[config.mk]
export PLATFORM = asap7
export DESIGN_NAME = id_control_stage
export DESIGN_NICKNAME = d
export VERILOG_FILES = /design/src/rtl/mips_ctrl_pkg.sv /design/src/rtl/main_decoder.sv /design/src/rtl/id_control_stage.sv
export SDC_FILE = /design/constraint.sdc
export NUM_CORES = 1
export LEC_CHECK = 0
export BUFFER_PORTS_ARGS = -buffer_cell BUFx2_ASAP7_75t_R
export CORE_AREA = 2.5 2.5 10.2 10.4
export CORNER = BC
export DETAILED_ROUTE_END_ITERATION = 8
export DIE_AREA = 0 0 12.7 12.9
export PLACE_DENSITY = 0.86
export SYNTH_ARGS = -nofsm -noshare
export SYNTH_HDL_FRONTEND = slang
export SYNTH_HIERARCHICAL = 1
export SYNTH_MINIMUM_KEEP_SIZE = 0
export SYNTH_SLANG_ARGS = --single-unit
export TNS_END_PERCENT = 100
[constraint.sdc]
# times in ps, capacitances in fF
create_clock -name clk -period 700 [get_ports clk]
set_input_delay 140 -clock clk [delete_from_list [all_inputs] [get_ports clk]]
set_output_delay 140 -clock clk [all_outputs]
set_load 3 [all_outputs]
[src/rtl/mips_ctrl_pkg.sv]
// Shared definitions for the MIPS ID-stage control logic.
//   - opcode constants for the supported instruction subset
//   - ALUOp encodings
//   - ctrl_t: packed main-control vector produced by the decoder
//   - uses_rt(): whether an opcode reads rt as a source operand
package mips_ctrl_pkg;

  localparam logic [5:0] OP_RTYPE = 6'b000000;
  localparam logic [5:0] OP_LW    = 6'b100011;
  localparam logic [5:0] OP_SW    = 6'b101011;
  localparam logic [5:0] OP_BEQ   = 6'b000100;
  localparam logic [5:0] OP_BNE   = 6'b000101;
  localparam logic [5:0] OP_ADDI  = 6'b001000;
  localparam logic [5:0] OP_J     = 6'b000010;

  localparam logic [1:0] ALUOP_ADD   = 2'b00;
  localparam logic [1:0] ALUOP_SUB   = 2'b01;
  localparam logic [1:0] ALUOP_FUNCT = 2'b10;

  typedef struct packed {
    logic       reg_dst;
    logic       alu_src;
    logic       mem_to_reg;
    logic       reg_write;
    logic       mem_read;
    logic       mem_write;
    logic       branch;
    logic       branch_ne;
    logic       jump;
    logic [1:0] alu_op;
  } ctrl_t;

  function automatic logic uses_rt(input logic [5:0] opcode);
    return (opcode == OP_RTYPE) || (opcode == OP_SW) ||
           (opcode == OP_BEQ)   || (opcode == OP_BNE);
  endfunction

endpackage

[src/rtl/main_decoder.sv]
// Main control decoder: combinational opcode -> control vector.
//   opcode_i : instr[31:26]
//   ctrl_o   : decoded control vector; unknown opcodes decode to a NOP (all zeros)
module main_decoder
  import mips_ctrl_pkg::*;
(
  input  logic [5:0] opcode_i,
  output ctrl_t      ctrl_o
);

  always_comb begin
    ctrl_o = '0;
    case (opcode_i)
      OP_RTYPE: begin
        ctrl_o.reg_dst   = 1'b1;
        ctrl_o.reg_write = 1'b1;
        ctrl_o.alu_op    = ALUOP_FUNCT;
      end
      OP_LW: begin
        ctrl_o.alu_src    = 1'b1;
        ctrl_o.mem_to_reg = 1'b1;
        ctrl_o.reg_write  = 1'b1;
        ctrl_o.mem_read   = 1'b1;
        ctrl_o.alu_op     = ALUOP_ADD;
      end
      OP_SW: begin
        ctrl_o.alu_src   = 1'b1;
        ctrl_o.mem_write = 1'b1;
        ctrl_o.alu_op    = ALUOP_ADD;
      end
      OP_BEQ: begin
        ctrl_o.branch = 1'b1;
        ctrl_o.alu_op = ALUOP_SUB;
      end
      OP_BNE: begin
        ctrl_o.branch_ne = 1'b1;
        ctrl_o.alu_op    = ALUOP_SUB;
      end
      OP_ADDI: begin
        ctrl_o.alu_src   = 1'b1;
        ctrl_o.reg_write = 1'b1;
        ctrl_o.alu_op    = ALUOP_ADD;
      end
      OP_J: begin
        ctrl_o.jump   = 1'b1;
        ctrl_o.alu_op = ALUOP_ADD;
      end
      default: ctrl_o = '0;
    endcase
  end

endmodule

[src/rtl/id_control_stage.sv]
// ID-stage control unit: decodes the IF/ID opcode, registers control and register
// specifiers into ID/EX, detects load-use hazards (inserting one bubble each), honours
// flush/hold, and counts inserted bubbles with saturation.
//   clk, reset_n           : clock, synchronous active-low reset
//   id_opcode/rs/rt/rd     : instruction fields from IF/ID
//   flush, hold            : squash ID instruction / freeze ID/EX, PC and IF/ID
//   pc_write, ifid_write   : combinational fetch-side load enables
//   ex_*                   : registered ID/EX control bits and specifiers
//   bubble_count           : saturating count of hazard bubbles
module id_control_stage
  import mips_ctrl_pkg::*;
#(
  parameter int unsigned ALUOP_W   = 2,
  parameter int unsigned REG_AW    = 5,
  parameter int unsigned CNT_W     = 16,
  parameter bit          HAZARD_EN = 1'b1
) (
  input  logic               clk,
  input  logic               reset_n,
  input  logic [5:0]         id_opcode,
  input  logic [REG_AW-1:0]  id_rs,
  input  logic [REG_AW-1:0]  id_rt,
  input  logic [REG_AW-1:0]  id_rd,
  input  logic               flush,
  input  logic               hold,
  output logic               pc_write,
  output logic               ifid_write,
  output logic               ex_reg_dst,
  output logic               ex_alu_src,
  output logic               ex_mem_to_reg,
  output logic               ex_reg_write,
  output logic               ex_mem_read,
  output logic               ex_mem_write,
  output logic               ex_branch,
  output logic               ex_branch_ne,
  output logic               ex_jump,
  output logic [ALUOP_W-1:0] ex_alu_op,
  output logic [REG_AW-1:0]  ex_rs,
  output logic [REG_AW-1:0]  ex_rt,
  output logic [REG_AW-1:0]  ex_rd,
  output logic [CNT_W-1:0]   bubble_count
);

  ctrl_t             dec_ctrl;
  ctrl_t             ctrl_d, ctrl_q;
  logic [REG_AW-1:0] rs_d, rs_q, rt_d, rt_q, rd_d, rd_q;
  logic [CNT_W-1:0]  cnt_d, cnt_q;
  logic              hazard;
  logic              bubble;

  main_decoder u_main_decoder (
    .opcode_i (id_opcode),
    .ctrl_o   (dec_ctrl)
  );

  // Load in EX whose destination is read by the instruction in ID; $0 never conflicts.
  always_comb begin
    hazard = HAZARD_EN && ctrl_q.mem_read && (rt_q != '0) &&
             ((rt_q == id_rs) || (uses_rt(id_opcode) && (rt_q == id_rt)));
  end

  assign bubble     = hazard && !flush && !hold;
  assign pc_write   = !(hold || (hazard && !flush));
  assign ifid_write = pc_write;

  always_comb begin
    ctrl_d = ctrl_q;
    rs_d   = rs_q;
    rt_d   = rt_q;
    rd_d   = rd_q;
    if (flush || !hold) begin
      ctrl_d = (flush || hazard) ? '0 : dec_ctrl;
      rs_d   = id_rs;
      rt_d   = id_rt;
      rd_d   = id_rd;
    end
  end

  always_comb begin
    cnt_d = cnt_q;
    if (bubble && (cnt_q != {CNT_W{1'b1}})) begin
      cnt_d = cnt_q + 1'b1;
    end
  end

  always_ff @(posedge clk) begin
    if (!reset_n) begin
      ctrl_q <= '0;
      rs_q   <= '0;
      rt_q   <= '0;
      rd_q   <= '0;
      cnt_q  <= '0;
    end else begin
      ctrl_q <= ctrl_d;
      rs_q   <= rs_d;
      rt_q   <= rt_d;
      rd_q   <= rd_d;
      cnt_q  <= cnt_d;
    end
  end

  assign ex_reg_dst    = ctrl_q.reg_dst;
  assign ex_alu_src    = ctrl_q.alu_src;
  assign ex_mem_to_reg = ctrl_q.mem_to_reg;
  assign ex_reg_write  = ctrl_q.reg_write;
  assign ex_mem_read   = ctrl_q.mem_read;
  assign ex_mem_write  = ctrl_q.mem_write;
  assign ex_branch     = ctrl_q.branch;
  assign ex_branch_ne  = ctrl_q.branch_ne;
  assign ex_jump       = ctrl_q.jump;
  assign ex_alu_op     = {{(ALUOP_W-2){1'b0}}, ctrl_q.alu_op};
  assign ex_rs         = rs_q;
  assign ex_rt         = rt_q;
  assign ex_rd         = rd_q;
  assign bubble_count  = cnt_q;

endmodule

**After elaboration in Yosys (flattened, before gate mapping)**

Cells that the tools add are included.

- $mul: 0
- Divide/modulo/power cells: 0
- Reduce and logical (&&, ||, !) cells: 21
- Eq/ne operators: 9
- Muxes and demuxes: 10
- Bitwise operators: 0
- Magnitude comparators: 0
- Shift-type cells: 0
- $add $sub $neg: 1

Operators with widths:

| operator | count |
|---|---|
| $add 16x1->16 const B | 1 |
| $ne 16x16->1 const B | 1 |
| $eq 6x3->1 const B | 2 |
| $eq 6x6->1 const B | 2 |
| $mux 11 | 1 |
| $eq 5x5->1 | 2 |
| $mux 1 | 8 |
| $logic_or 1x1->1 | 7 |
| $eq 6x2->1 const B | 1 |
| $eq 6x4->1 const B | 1 |
| $logic_and 1x1->1 | 6 |
| $logic_not 6->1 | 1 |
| $reduce_or 3->1 | 2 |
| $reduce_bool 5->1 | 1 |
| $pmux 2 s2 | 1 |
| $logic_not 1->1 | 3 |
| $reduce_or 2->1 | 1 |

- Word-level logic and storage cells: 55
- Flip-flop bits (word level): 42
- ROM bits: 0
- RAM bits: 0
- Bits of input ports: 25
- Output and inout bits: 44
- Bits in latches: 0
- Memories kept: 0

**Depth between registers and ports, before layout**

Gate-level depths: netlist (run 1).

- Depth after elaboration: 10
- Gate-level depth with buffers: 8
- Gate-level depth less buffers: 6

**Hierarchy**

The synthesis (run 1) kept the hierarchy.

Modules (own cells, without submodules):

| module | area an instance (µm²) | instances | cells each |
|---|---|---|---|
| id_control_stage | 31.376 | 1 | 250 |
| main_decoder | 2.056 | 1 | 24 |

**Worst setup path after synthesis (run 1)**

No wires, ideal clock.

- Kind: input to output
- Start: in id_rt[0]
- End: out pc_write
- Buffers on the path: 2
- Arrival time: 304.0 ps
- Stages: 7
- Slack: 256.0 ps
- Cell sequence: XNOR2x2 -> OR4x1 -> AO211x2 -> AO21x1 -> BUFx2 -> OA21x2 -> BUFx2

- Cells in the longest elaborated chain, start to end: 7

RTL lines:

| item | line | RTL |
|---|---|---|
| from (decl) | id_control_stage.sv:22 | `input logic [REG_AW-1:0] id_rt,` |
| $eq 5x5->1 | id_control_stage.sv:59 | `((rt_q == id_rs) \|\| (uses_rt(id_opcode) && (rt_q == id_rt)));` |
| $logic_and 1x1->1 | id_control_stage.sv:59 |  |
| $logic_or 1x1->1 | id_control_stage.sv:59 |  |
| $logic_and 1x1->1 | id_control_stage.sv:58 | `hazard = HAZARD_EN && ctrl_q.mem_read && (rt_q != '0) &&` |
| $logic_and 1x1->1 | id_control_stage.sv:63 | `assign pc_write = !(hold \|\| (hazard && !flush));` |
| $logic_or 1x1->1 | id_control_stage.sv:63 |  |
| $logic_not 1->1 | id_control_stage.sv:63 |  |
| to (decl) | id_control_stage.sv:26 | `output logic pc_write,` |

No other way between the ends.

**Worst setup path after layout (run 1)**

Same ends and word-level chain as after synthesis.

==> results of run 1 <==
## Yosys cell counts (all sizes together)
| master | count |
|---|---|
| AND2 | 15 |
| DFFHQN | 42 |
| AND5 | 3 |
| OR5 | 4 |
| AO32 | 12 |
| NAND3 | 1 |
| AOI211 | 1 |
| NAND2 | 1 |
| OA211 | 18 |
| OR3 | 22 |
| INV | 54 |
| XNOR2 | 6 |
| OA21 | 12 |
| AND3 | 16 |
| NOR2 | 13 |
| AOI21 | 11 |
| AO211 | 2 |
| NOR3 | 2 |
| BUF | 18 |
| OR2 | 3 |
| OR4 | 5 |
| XOR2 | 5 |
| AND4 | 2 |
| OAI21 | 3 |
| AO21 | 3 |
## worst max-delay path by stage
stage	start	end	slack (ps)	depth (start not counted)
global route	id_rt[0]	pc_write	233	7
floorplan	id_rt[0]	pc_write	256	7
global placement	id_rt[0]	ifid_write	240	7
CTS	id_rt[0]	pc_write	238	7
detailed placement	id_rt[0]	pc_write	238	7
finish	id_rt[0]	pc_write	238	7
## metal layers
metal / wire, µm / track usage (%) / vias up / share of wire [%]
M2: 240 / 9.82 / 1272 / 32
M4: 113 / 4.48 / 45 / 15
M5: 55 / 2.45 / 0 / 7.4
M3: 333 / 10.1 / 154 / 45
M1: - / - / 1045 / -
M6: 0 / 0 / 0 / 0
M7: 0 / 0 / - / 0
## cell type report
| type | count | area, µm² | area share [%] |
|---|---|---|---|
| clock buffer | 7 | 0.510 | 1.31 |
| sequential | 42 | 12.2 | 31.4 |
| inverter | 54 | 2.38 | 6.09 |
| tap | 56 | 1.63 | 4.19 |
| timing repair buffer | 68 | 4.96 | 12.7 |
| multi-input combinational | 160 | 17.3 | 44.3 |
## power by group
group / internal, mW / switching, mW
Clock: 0.0133 / 0.0283
Sequential: 0.0922 / 0.00153
Combinational: 0.0139 / 0.0143
## metrics by stage
step	setup WS, ps	instance area (µm²)	util, %	power [mW]	hold WS, ps
6_report	238	39.0	67.8	0.163	39.5
5_1_grt	233	39.0	67.8	0.168	41.1
4_1_cts	238	39.0	67.8	0.164	39.6
3_5_place_dp	238	38.5	66.9	0.125	38.7
3_3_place_gp	240	38.5	66.9	0.125	38.6
2_1_floorplan	256	33.4	-	0.117	37.0
## critical path, cell delays in order
cell and delay (ps):
BUFx2 12, XNOR2x2 24, OR4x1 28, AO211x2 21, AO21x1 45, OA21x2 32
BUFx2 18
## cells by family (layout without fill, tap and decap cells)
family / after synthesis / after routing / synth area share, %
xor+xnor: 11 / 11 / 5.28
compound gates: 62 / 62 / 21.8
buf+inv: 72 / 129 / 11.7
simple gates: 87 / 87 / 24.6
flops: 42 / 42 / 36.6
==> parameters.txt, run 1 <==
Parameter                              Value

Setup path
  Critical path startpoint category    primary input
  Largest fanout on the critical path    18
  End of the worst register-to-register path    bubble_count[0]
  Start-to-end type of the worst setup path    primary input to primary output
  Data required, critical path    560 ps
  R2R cell count    6
  Setup slack of the most critical reg-to-reg path    between 400 and 500 ps
  Sort of element at the end of the critical path    primary output
  CP Data Arrival Time    322 ps
  Reg-to-Reg Start    ex_rt[0]

Drt
  Via/cell ratio    about 6.5
  Sum of routed wire length over all layers    744 µm
  DR vias    2516
  DR WL/cell    1.92 µm
  Antenna violation net count after detailed routing    0
  Violation count after the first detailed-routing iteration    69
  Detailed Routing Iterations Pass 1    3
  # DRC    0

Power and ir drop
  VDD IR-drop max    1.23 mV
  Leakage    23.8 nW
  Power Dens Cells    4190 nW/µm²

Placement
  DP HPWL    585 µm
  Number of placed instances, taps included    380
  Placer Congestion    0.517
  Input/output buffers    68

Global route
  GRT Total Usage    5.43%
  Largest net degree at the start of global routing    44
  Global-route wire length before repair    1160 µm
  Grt ovf    0
  Vias in the first global route    2426

STA
  Max_slew headroom    between 30% and 40%
  Max-slew violation count    0
  Post-route fraction of the period consumed by the critical path    66.0%
  Final Skew    between 3 and 4 ps
  Final hold violation count    0
  Setup violators final    0
  TNS Setup    0 ps
  Min Clock Period, post-route    462 ps
  Setup repair after global routing missed its margin    false
  Slew at the pin with the worst max-slew slack    roughly 210 ps
  Max Freq    2.17 GHz

Clock tree
  Clock buffer depth    2
  CTS tree    built
  Sinks on the clock net    between 40 and 50
  Post-CTS setup buffer count    0
  Clk slew on worst S/H paths    26 ps
  # resized after CTS    0
  Insertion delay to the later sink of the worst-skew pair    between 30 and 40 ps
  Root Buffer    BUFx2
  CTS HTree Levels    2
  Hold bufs inserted after CTS    0
  Total CTS buffers    5

Floorplan
  Row cnt    28
  Die Outline Area    164 µm²
  Overall die width    12.7 µm
  Starting utilization of the core area    58.1%
  Core box area    57.6 µm²
  Chip Height    between 10 and 15 µm
  Top-Level Pins    69

Yosys
  Mapped Cells    274
  Netlist cell types    31
  Yosys warnings    33
  Area contributors post-synth    DFFHQNx1 (37%), INVx1 (6.9%), OA211x2 (6.3%), OR3x1 (5.5%), AND3x1 (4.2%)
  Number of nets in the synthesized netlist    299
  Area leader, netlist    DFFHQNx1
  Number of register bits inferred by synthesis    42
  Post-synth design cell area    roughly 33 µm²
  Sequential area share after synthesis    36.6%
  Average footprint of a synthesized cell    around 0.12 µm²
  Area fraction of the dominant cell type after synthesis    between 30% and 40%

Finish
  Final Non-Filler Cells    387
  Commonest non-fill, non-tap cell in the layout    BUFx2
  Layout cell share with drive strength beyond 1    42.9%
  Final layout net count    356
  Max FFs per register    16
  Antenna Diode Count    0
  Number of filler cells placed in the layout    331
  Area growth from synthesis to final layout    16.7%
  Most frequent cells in the layout    BUFx2 (75), INVx1 (53), DFFHQNx1 (42), OR3x1 (21), OA211x2 (18)

Run status
  Run status    finished clean

Min path
  Hold path startpoint    bubble_count[15]
  Type of the worst min-delay path    flop to flop
  Instance count along the most critical hold path    1
  End point of the most critical hold path    bubble_count[15]

Run
  MaxCap Viol Count    0
Note: power is estimated with default switching activity, not from simulation.
==> inputs of run 2 (changes only) <==
- CORE_AREA: 2.5 2.5 10.2 10.4 -> 2.5 2.5 10.9 11.1
- DIE_AREA: 0 0 12.7 12.9 -> 0 0 13.4 13.6
- PLACE_DENSITY: 0.86 -> 0.77
- clock period: 700 -> 380 ps (I/O delays scaled with it)
==> parameters.txt, run 2 (synthesis results as in run 1) <==
Parameter                              Value

Run status
  Run status    finished clean

Floorplan
  Chip Height    13.6 µm (+5.4%)
  Overall die width    13.4 µm (+5.5%)
  Starting utilization of the core area    48.0% (-10 points)
  Top-Level Pins    69 (unchanged)
  Core box area    69.6 µm² (+21%)
  Die Outline Area    182 µm² (+11%)
  Row cnt    31 (+11%)

Drt
  DR vias    2576 (+2.4%)
  Detailed Routing Iterations Pass 1    5 (+2)
  M3 wire length    321 µm (-3.6%)
  Length of routed wiring on M2    266 µm (+11%)
  Antenna violation net count after detailed routing    0 (unchanged)
  Amount of wire on M4 after detailed routing    100 µm (-12%)
  Sum of routed wire length over all layers    759 µm (+2.0%)
  Violation count after the first detailed-routing iteration    52 (-25%)
  # DRC    0 (unchanged)
  DR WL/cell    1.92 µm (about the same)
  Via/cell ratio    6.52 (+0.31%)

STA
  Slew at the pin with the worst max-slew slack    120 ps (-88.0 ps)
  Min Clock Period, post-route    299 ps
  Final Skew    3.99 ps (+0.742 ps)
  Setup repair after global routing missed its margin    false
  Post-route fraction of the period consumed by the critical path    between 70% and 80%
  Max Freq    3.34 GHz
  Max-slew violation count    0 (unchanged)
  Max_slew headroom    62.6% (+28 points)
  Final hold violation count    0 (unchanged)
  Setup violators final    0 (unchanged)
  TNS Setup    0 ps (unchanged)

Power and ir drop
  Proportion of power drawn by combinational gates    17.0% (-0.2 points)
  Power after layout    305 µW (+87%)
  Switch share    27.6% (+0.65 points)
  Sequential Power Share    56.5% (-0.8 points)
  Clock network power share    26.5% (+1.0 points)
  VDD IR-drop max    1.68 mV (+36%)
  Internal power summed over all cells    221 µW (+85%)
  NetSw    84.3 µW (+91%)
  Leakage    24.1 nW (+1.3%)
  Power Dens Cells    7750 nW/µm² (+85%)

Clock tree
  Total CTS buffers    5 (unchanged)
  Sinks on the clock net    42 (unchanged)
  # resized after CTS    0 (unchanged)
  Clock buffer depth    2 (unchanged)
  CTS tree    built
  Post-CTS setup buffer count    0 (unchanged)
  Root Buffer    BUFx2
  Clk slew on worst S/H paths    28 ps (+2 ps)
  CTS HTree Levels    2 (unchanged)
  Insertion delay to the later sink of the worst-skew pair    40 ps (about the same)
  Hold bufs inserted after CTS    0 (unchanged)

Finish
  Antenna Diode Count    0 (unchanged)
  Final layout net count    358 (+0.56%)
  Max FFs per register    16 (unchanged)
  Number of filler cells placed in the layout    406 (+23%)
  Area growth from synthesis to final layout    17.8%
  Commonest non-fill, non-tap cell in the layout    BUFx2
  Final Cell Area    39.4 µm² (+1.0%)
  Most frequent cells in the layout    BUFx2 (73), INVx1 (53), DFFHQNx1 (42), OR3x1 (21), OA211x2 (18)
  Combined area of the multi-input logic cells    17.3 µm² (unchanged)
  Layout cell share with drive strength beyond 1    43.2% (+0.34 points)
  Area of all sequential standard cells    12.2 µm² (unchanged)

Global route
  Grt ovf    0 (unchanged)
  Vias in the first global route    2401 (-1.0%)
  Global-route wire length before repair    1180 µm (+1.0%)
  Largest net degree at the start of global routing    44 (unchanged)
  GRT Total Usage    4.97% (-0.46 points)

Placement
  DP HPWL    579 µm (-0.96%)
  Placer Congestion    0.540 (+4.6%)
  Input/output buffers    68 (unchanged)
  Cell area after placement    38.8 µm² (+0.91%)

Setup path
  Worst setup path startpoint    ex_rt[3]
  Critical path startpoint category    flop
  Start-to-end type of the worst setup path    flop to primary output
  Largest fanout on the critical path    4 (-14)
  Reg-to-Reg Start    bubble_count[1]
  CP Data Arrival Time    223 ps (-99 ps)
  Data required, critical path    304 ps (-256 ps)
  Sort of element at the end of the critical path    primary output

Min path
  Hold path startpoint    bubble_count[15]
  Type of the worst min-delay path    flop to flop

Run
  MaxCap Viol Count    0 (unchanged)
[run 2: cell count changes in the layout (fill, tap and decap cells not counted), sizes merged]
cell / previous run / this run
BUF: 75 / 76
INV: 54 / 55
[run 2: worst max-delay path, cell delays in order (launching register included)]
cell      delay, ps
DFFHQNx1         51
XNOR2x2          28
OR4x1            28
AO211x2          21
AO21x1           18
OA21x2           18
BUFx2            17
[run 2: power by group through the flow]
stage          Combinational [mW]  Clock (mW)  Sequential [mW]
5_1_grt                    0.0546      0.0873            0.173
2_1_floorplan              0.0371           0            0.179
4_1_cts                    0.0523      0.0823            0.173
6_report                   0.0520      0.0809            0.173
3_5_place_dp               0.0521           0            0.179
3_3_place_gp               0.0517           0            0.179
[run 2: final cells by class]
class	count	share of cell area [%]
Clock buffer	6	1.22
Clock inverter	1	0.185
Timing Repair Buffer	70	13.0
Sequential cell	42	31.1
Inverter	54	6.03
Tap cell	62	4.59
Multi-Input combinational cell	160	43.9
[run 2: worst paths after layout]
kind                                    endpoint  slack (ps)  cells after the start
worst min register to register  bubble_count[15]          39                      1
worst min-delay path            bubble_count[15]          39                      1
worst max-delay path                  ifid_write          81                      6
worst max register to register   bubble_count[0]         124                      7
[run 2: metal layers]
layer	GRT usage, %	share of wire [%]
M7	0	0
M6	0	0
M5	2.66	9.2
M4	3.24	13
M3	8.73	42
M2	9.92	35
[run 2: metrics by stage]
| stage | utilization [%] | cells | setup slack, ps | hold WS [ps] |
|---|---|---|---|---|
| 2_1_floorplan | - | 274 | 64.0 | 37.0 |
| 3_3_place_gp | 55.8 | 388 | 89.5 | 38.2 |
| 3_5_place_dp | 55.8 | 388 | 87.4 | 38.5 |
| 4_1_cts | 56.6 | 395 | 79.1 | 39.5 |
| 5_1_grt | 56.6 | 395 | 72.4 | 41.5 |
| 6_report | 56.6 | 395 | 80.8 | 39.2 |
==> inputs of run 3 (changes only) <==
- clock period: 380 -> 250 ps (I/O delays scaled with it)
==> parameters.txt, run 3 (synthesis results as in run 1) <==
Parameter                              Value

Drt
  Via/cell ratio    6.47 (-0.87%)
  Sum of routed wire length over all layers    769 µm (+1.3%)
  Detailed Routing Iterations Pass 1    3 (-2)
  Violation count after the first detailed-routing iteration    73 (+40%)
  # DRC    0 (unchanged)
  DR vias    2683 (+4.2%)
  DR WL/cell    1.85 µm (-3.6%)
  Antenna violation net count after detailed routing    0 (unchanged)

Setup path
  Data required, critical path    200 ps (-104 ps)
  Sort of element at the end of the critical path    primary output
  CP Cell Sequence    XNOR2x2, OR4x1, AO211x2, AO21x2, OA21x2, BUFx3
  Kind of cell adding the most delay to the critical path    compound AO/OA/AOI/OAI gates
  Start-to-end type of the worst setup path    flop to primary output
  Setup slack of the most critical reg-to-reg path    22 ps (-103 ps)
  Largest fanout on the critical path    3 (-1)
  Worst path bufs/invs    1 (unchanged)
  Largest stage delay on the critical path    48 ps (-3 ps)
  Critical path startpoint category    flop
  CP Data Arrival Time    213 ps (-10 ps)
  Cell type of the slowest stage on the worst timing path    DFFHQNx1

Placement
  DP HPWL    609 µm (+5.2%)
  Number of placed instances, taps included    403 (+3.9%)
  Placer Congestion    0.548 (+1.4%)
  Input/output buffers    68 (unchanged)

Finish
  Antenna Diode Count    0 (unchanged)
  Area growth from synthesis to final layout    23.1%
  Final Non-Filler Cells    415 (+5.1%)
  Most frequent cells in the layout    BUFx2 (73), INVx1 (52), DFFHQNx1 (42), BUFx3 (24), OR3x1 (21)
  Max FFs per register    16 (unchanged)
  Commonest non-fill, non-tap cell in the layout    BUFx2
  Layout cell share with drive strength beyond 1    47.0% (+3.8 points)
  Final layout net count    378 (+5.6%)

Clock tree
  Clock buffer depth    2 (unchanged)
  Total CTS buffers    5 (unchanged)
  Clk slew on worst S/H paths    27 ps (about the same)
  Insertion delay to the later sink of the worst-skew pair    39 ps (about the same)
  CTS tree    built
  Root Buffer    BUFx2
  Hold bufs inserted after CTS    0 (unchanged)
  Sinks on the clock net    42 (unchanged)
  CTS HTree Levels    2 (unchanged)

Floorplan
  Overall die width    13.4 µm (unchanged)
  Core box area    69.6 µm² (unchanged)
  Starting utilization of the core area    48.0% (unchanged)
  Row cnt    31 (unchanged)
  Chip Height    13.6 µm (unchanged)
  Top-Level Pins    69 (unchanged)
  Die Outline Area    182 µm² (unchanged)

Run
  MaxCap Viol Count    0 (unchanged)

Run status
  Run status    finished with violations
  Failing checks    negative setup slack

STA
  Final hold violation count    0 (unchanged)
  Slew at the pin with the worst max-slew slack    110 ps (-9.21 ps)
  Max-slew violation count    0 (unchanged)
  Setup violators final    2 (+2)
  Worst setup slack after layout    -12.9 ps (-93.7 ps)
  Post-route fraction of the period consumed by the critical path    105%
  Setup repair after global routing missed its margin    true
  Min Clock Period, post-route    263 ps
  Final Skew    2.67 ps (-1.32 ps)
  Max Freq    approximately 3.8 GHz
  Final-layout worst hold slack    28.3 ps (-10.9 ps)
  Max_slew headroom    65.5% (+2.9 points)

Global route
  GRT Total Usage    5.15% (+0.17 points)
  Global-route wire length before repair    1220 µm (+3.5%)
  Vias in the first global route    2510 (+4.5%)
  Grt ovf    0 (unchanged)
  Largest net degree at the start of global routing    44 (unchanged)

Power and ir drop
  VDD IR-drop max    2.89 mV (+72%)
  Power Dens Cells    11200 nW/µm² (+45%)
  Leakage    26.6 nW (+10%)

Min path
  Type of the worst min-delay path    primary input to flop
==> run 3: cell count changes in the layout (fill, tap and decap cells not counted), sizes merged <==
cell | previous run | this run
INV | 55 | 54
BUF | 76 | 97
==> run 3: metal layers <==
metal	vias up	global-route usage, %	routed length, µm
M1	1089	-	-
M6	0	0	0
M4	54	3.33	102
M3	154	9.30	328
M7	-	0	0
M5	0	2.52	73
M2	1386	10.2	265
==> run 3: layout make-up <==
| cell class | count | area [µm²] |
|---|---|---|
| Clock buffer | 7 | 0.510 |
| Multi-Input combinational cell | 160 | 17.3 |
| Tap cell | 62 | 1.81 |
| Fill cell | 378 | 28.4 |
| Inverter | 54 | 2.39 |
| Timing Repair Buffer | 90 | 6.91 |
| Sequential cell | 42 | 12.2 |
==> run 3: final timing paths <==
check / end / startpoint / depth (start not counted)
setup / recovery: ifid_write / ex_rt[2] / 6
hold / removal: ex_rd[1] / id_rd[1] / 2
setup reg to reg: bubble_count[0] / bubble_count[4] / 7
hold reg to reg: bubble_count[15] / bubble_count[15] / 1
==> run 3: power by group <==
part           switching [mW]  internal, mW
Clock                  0.0784        0.0373
Combinational          0.0421        0.0431
Sequential            0.00358         0.258
==> run 3: what timing repair did <==
action	in CTS	in global routing
pin swaps	3	1
setup buffers	4	1
resized for setup	2	1
setup endpoints to repair	2	2
==> run 3: through the flow <==
step	setup WS, ps	power (mW)	area (µm²)	util (%)	setup TNS [ps]
2_1_floorplan	0.341	0.328	33.5	-	0
3_3_place_gp	10.5	0.353	40.2	57.7	0
3_5_place_dp	8.95	0.354	40.2	57.7	0
4_1_cts	-15.1	0.464	41.1	59.0	-30.2
5_1_grt	-20.9	0.477	41.2	59.1	-41.6
6_report	-12.9	0.463	41.2	59.1	-25.8
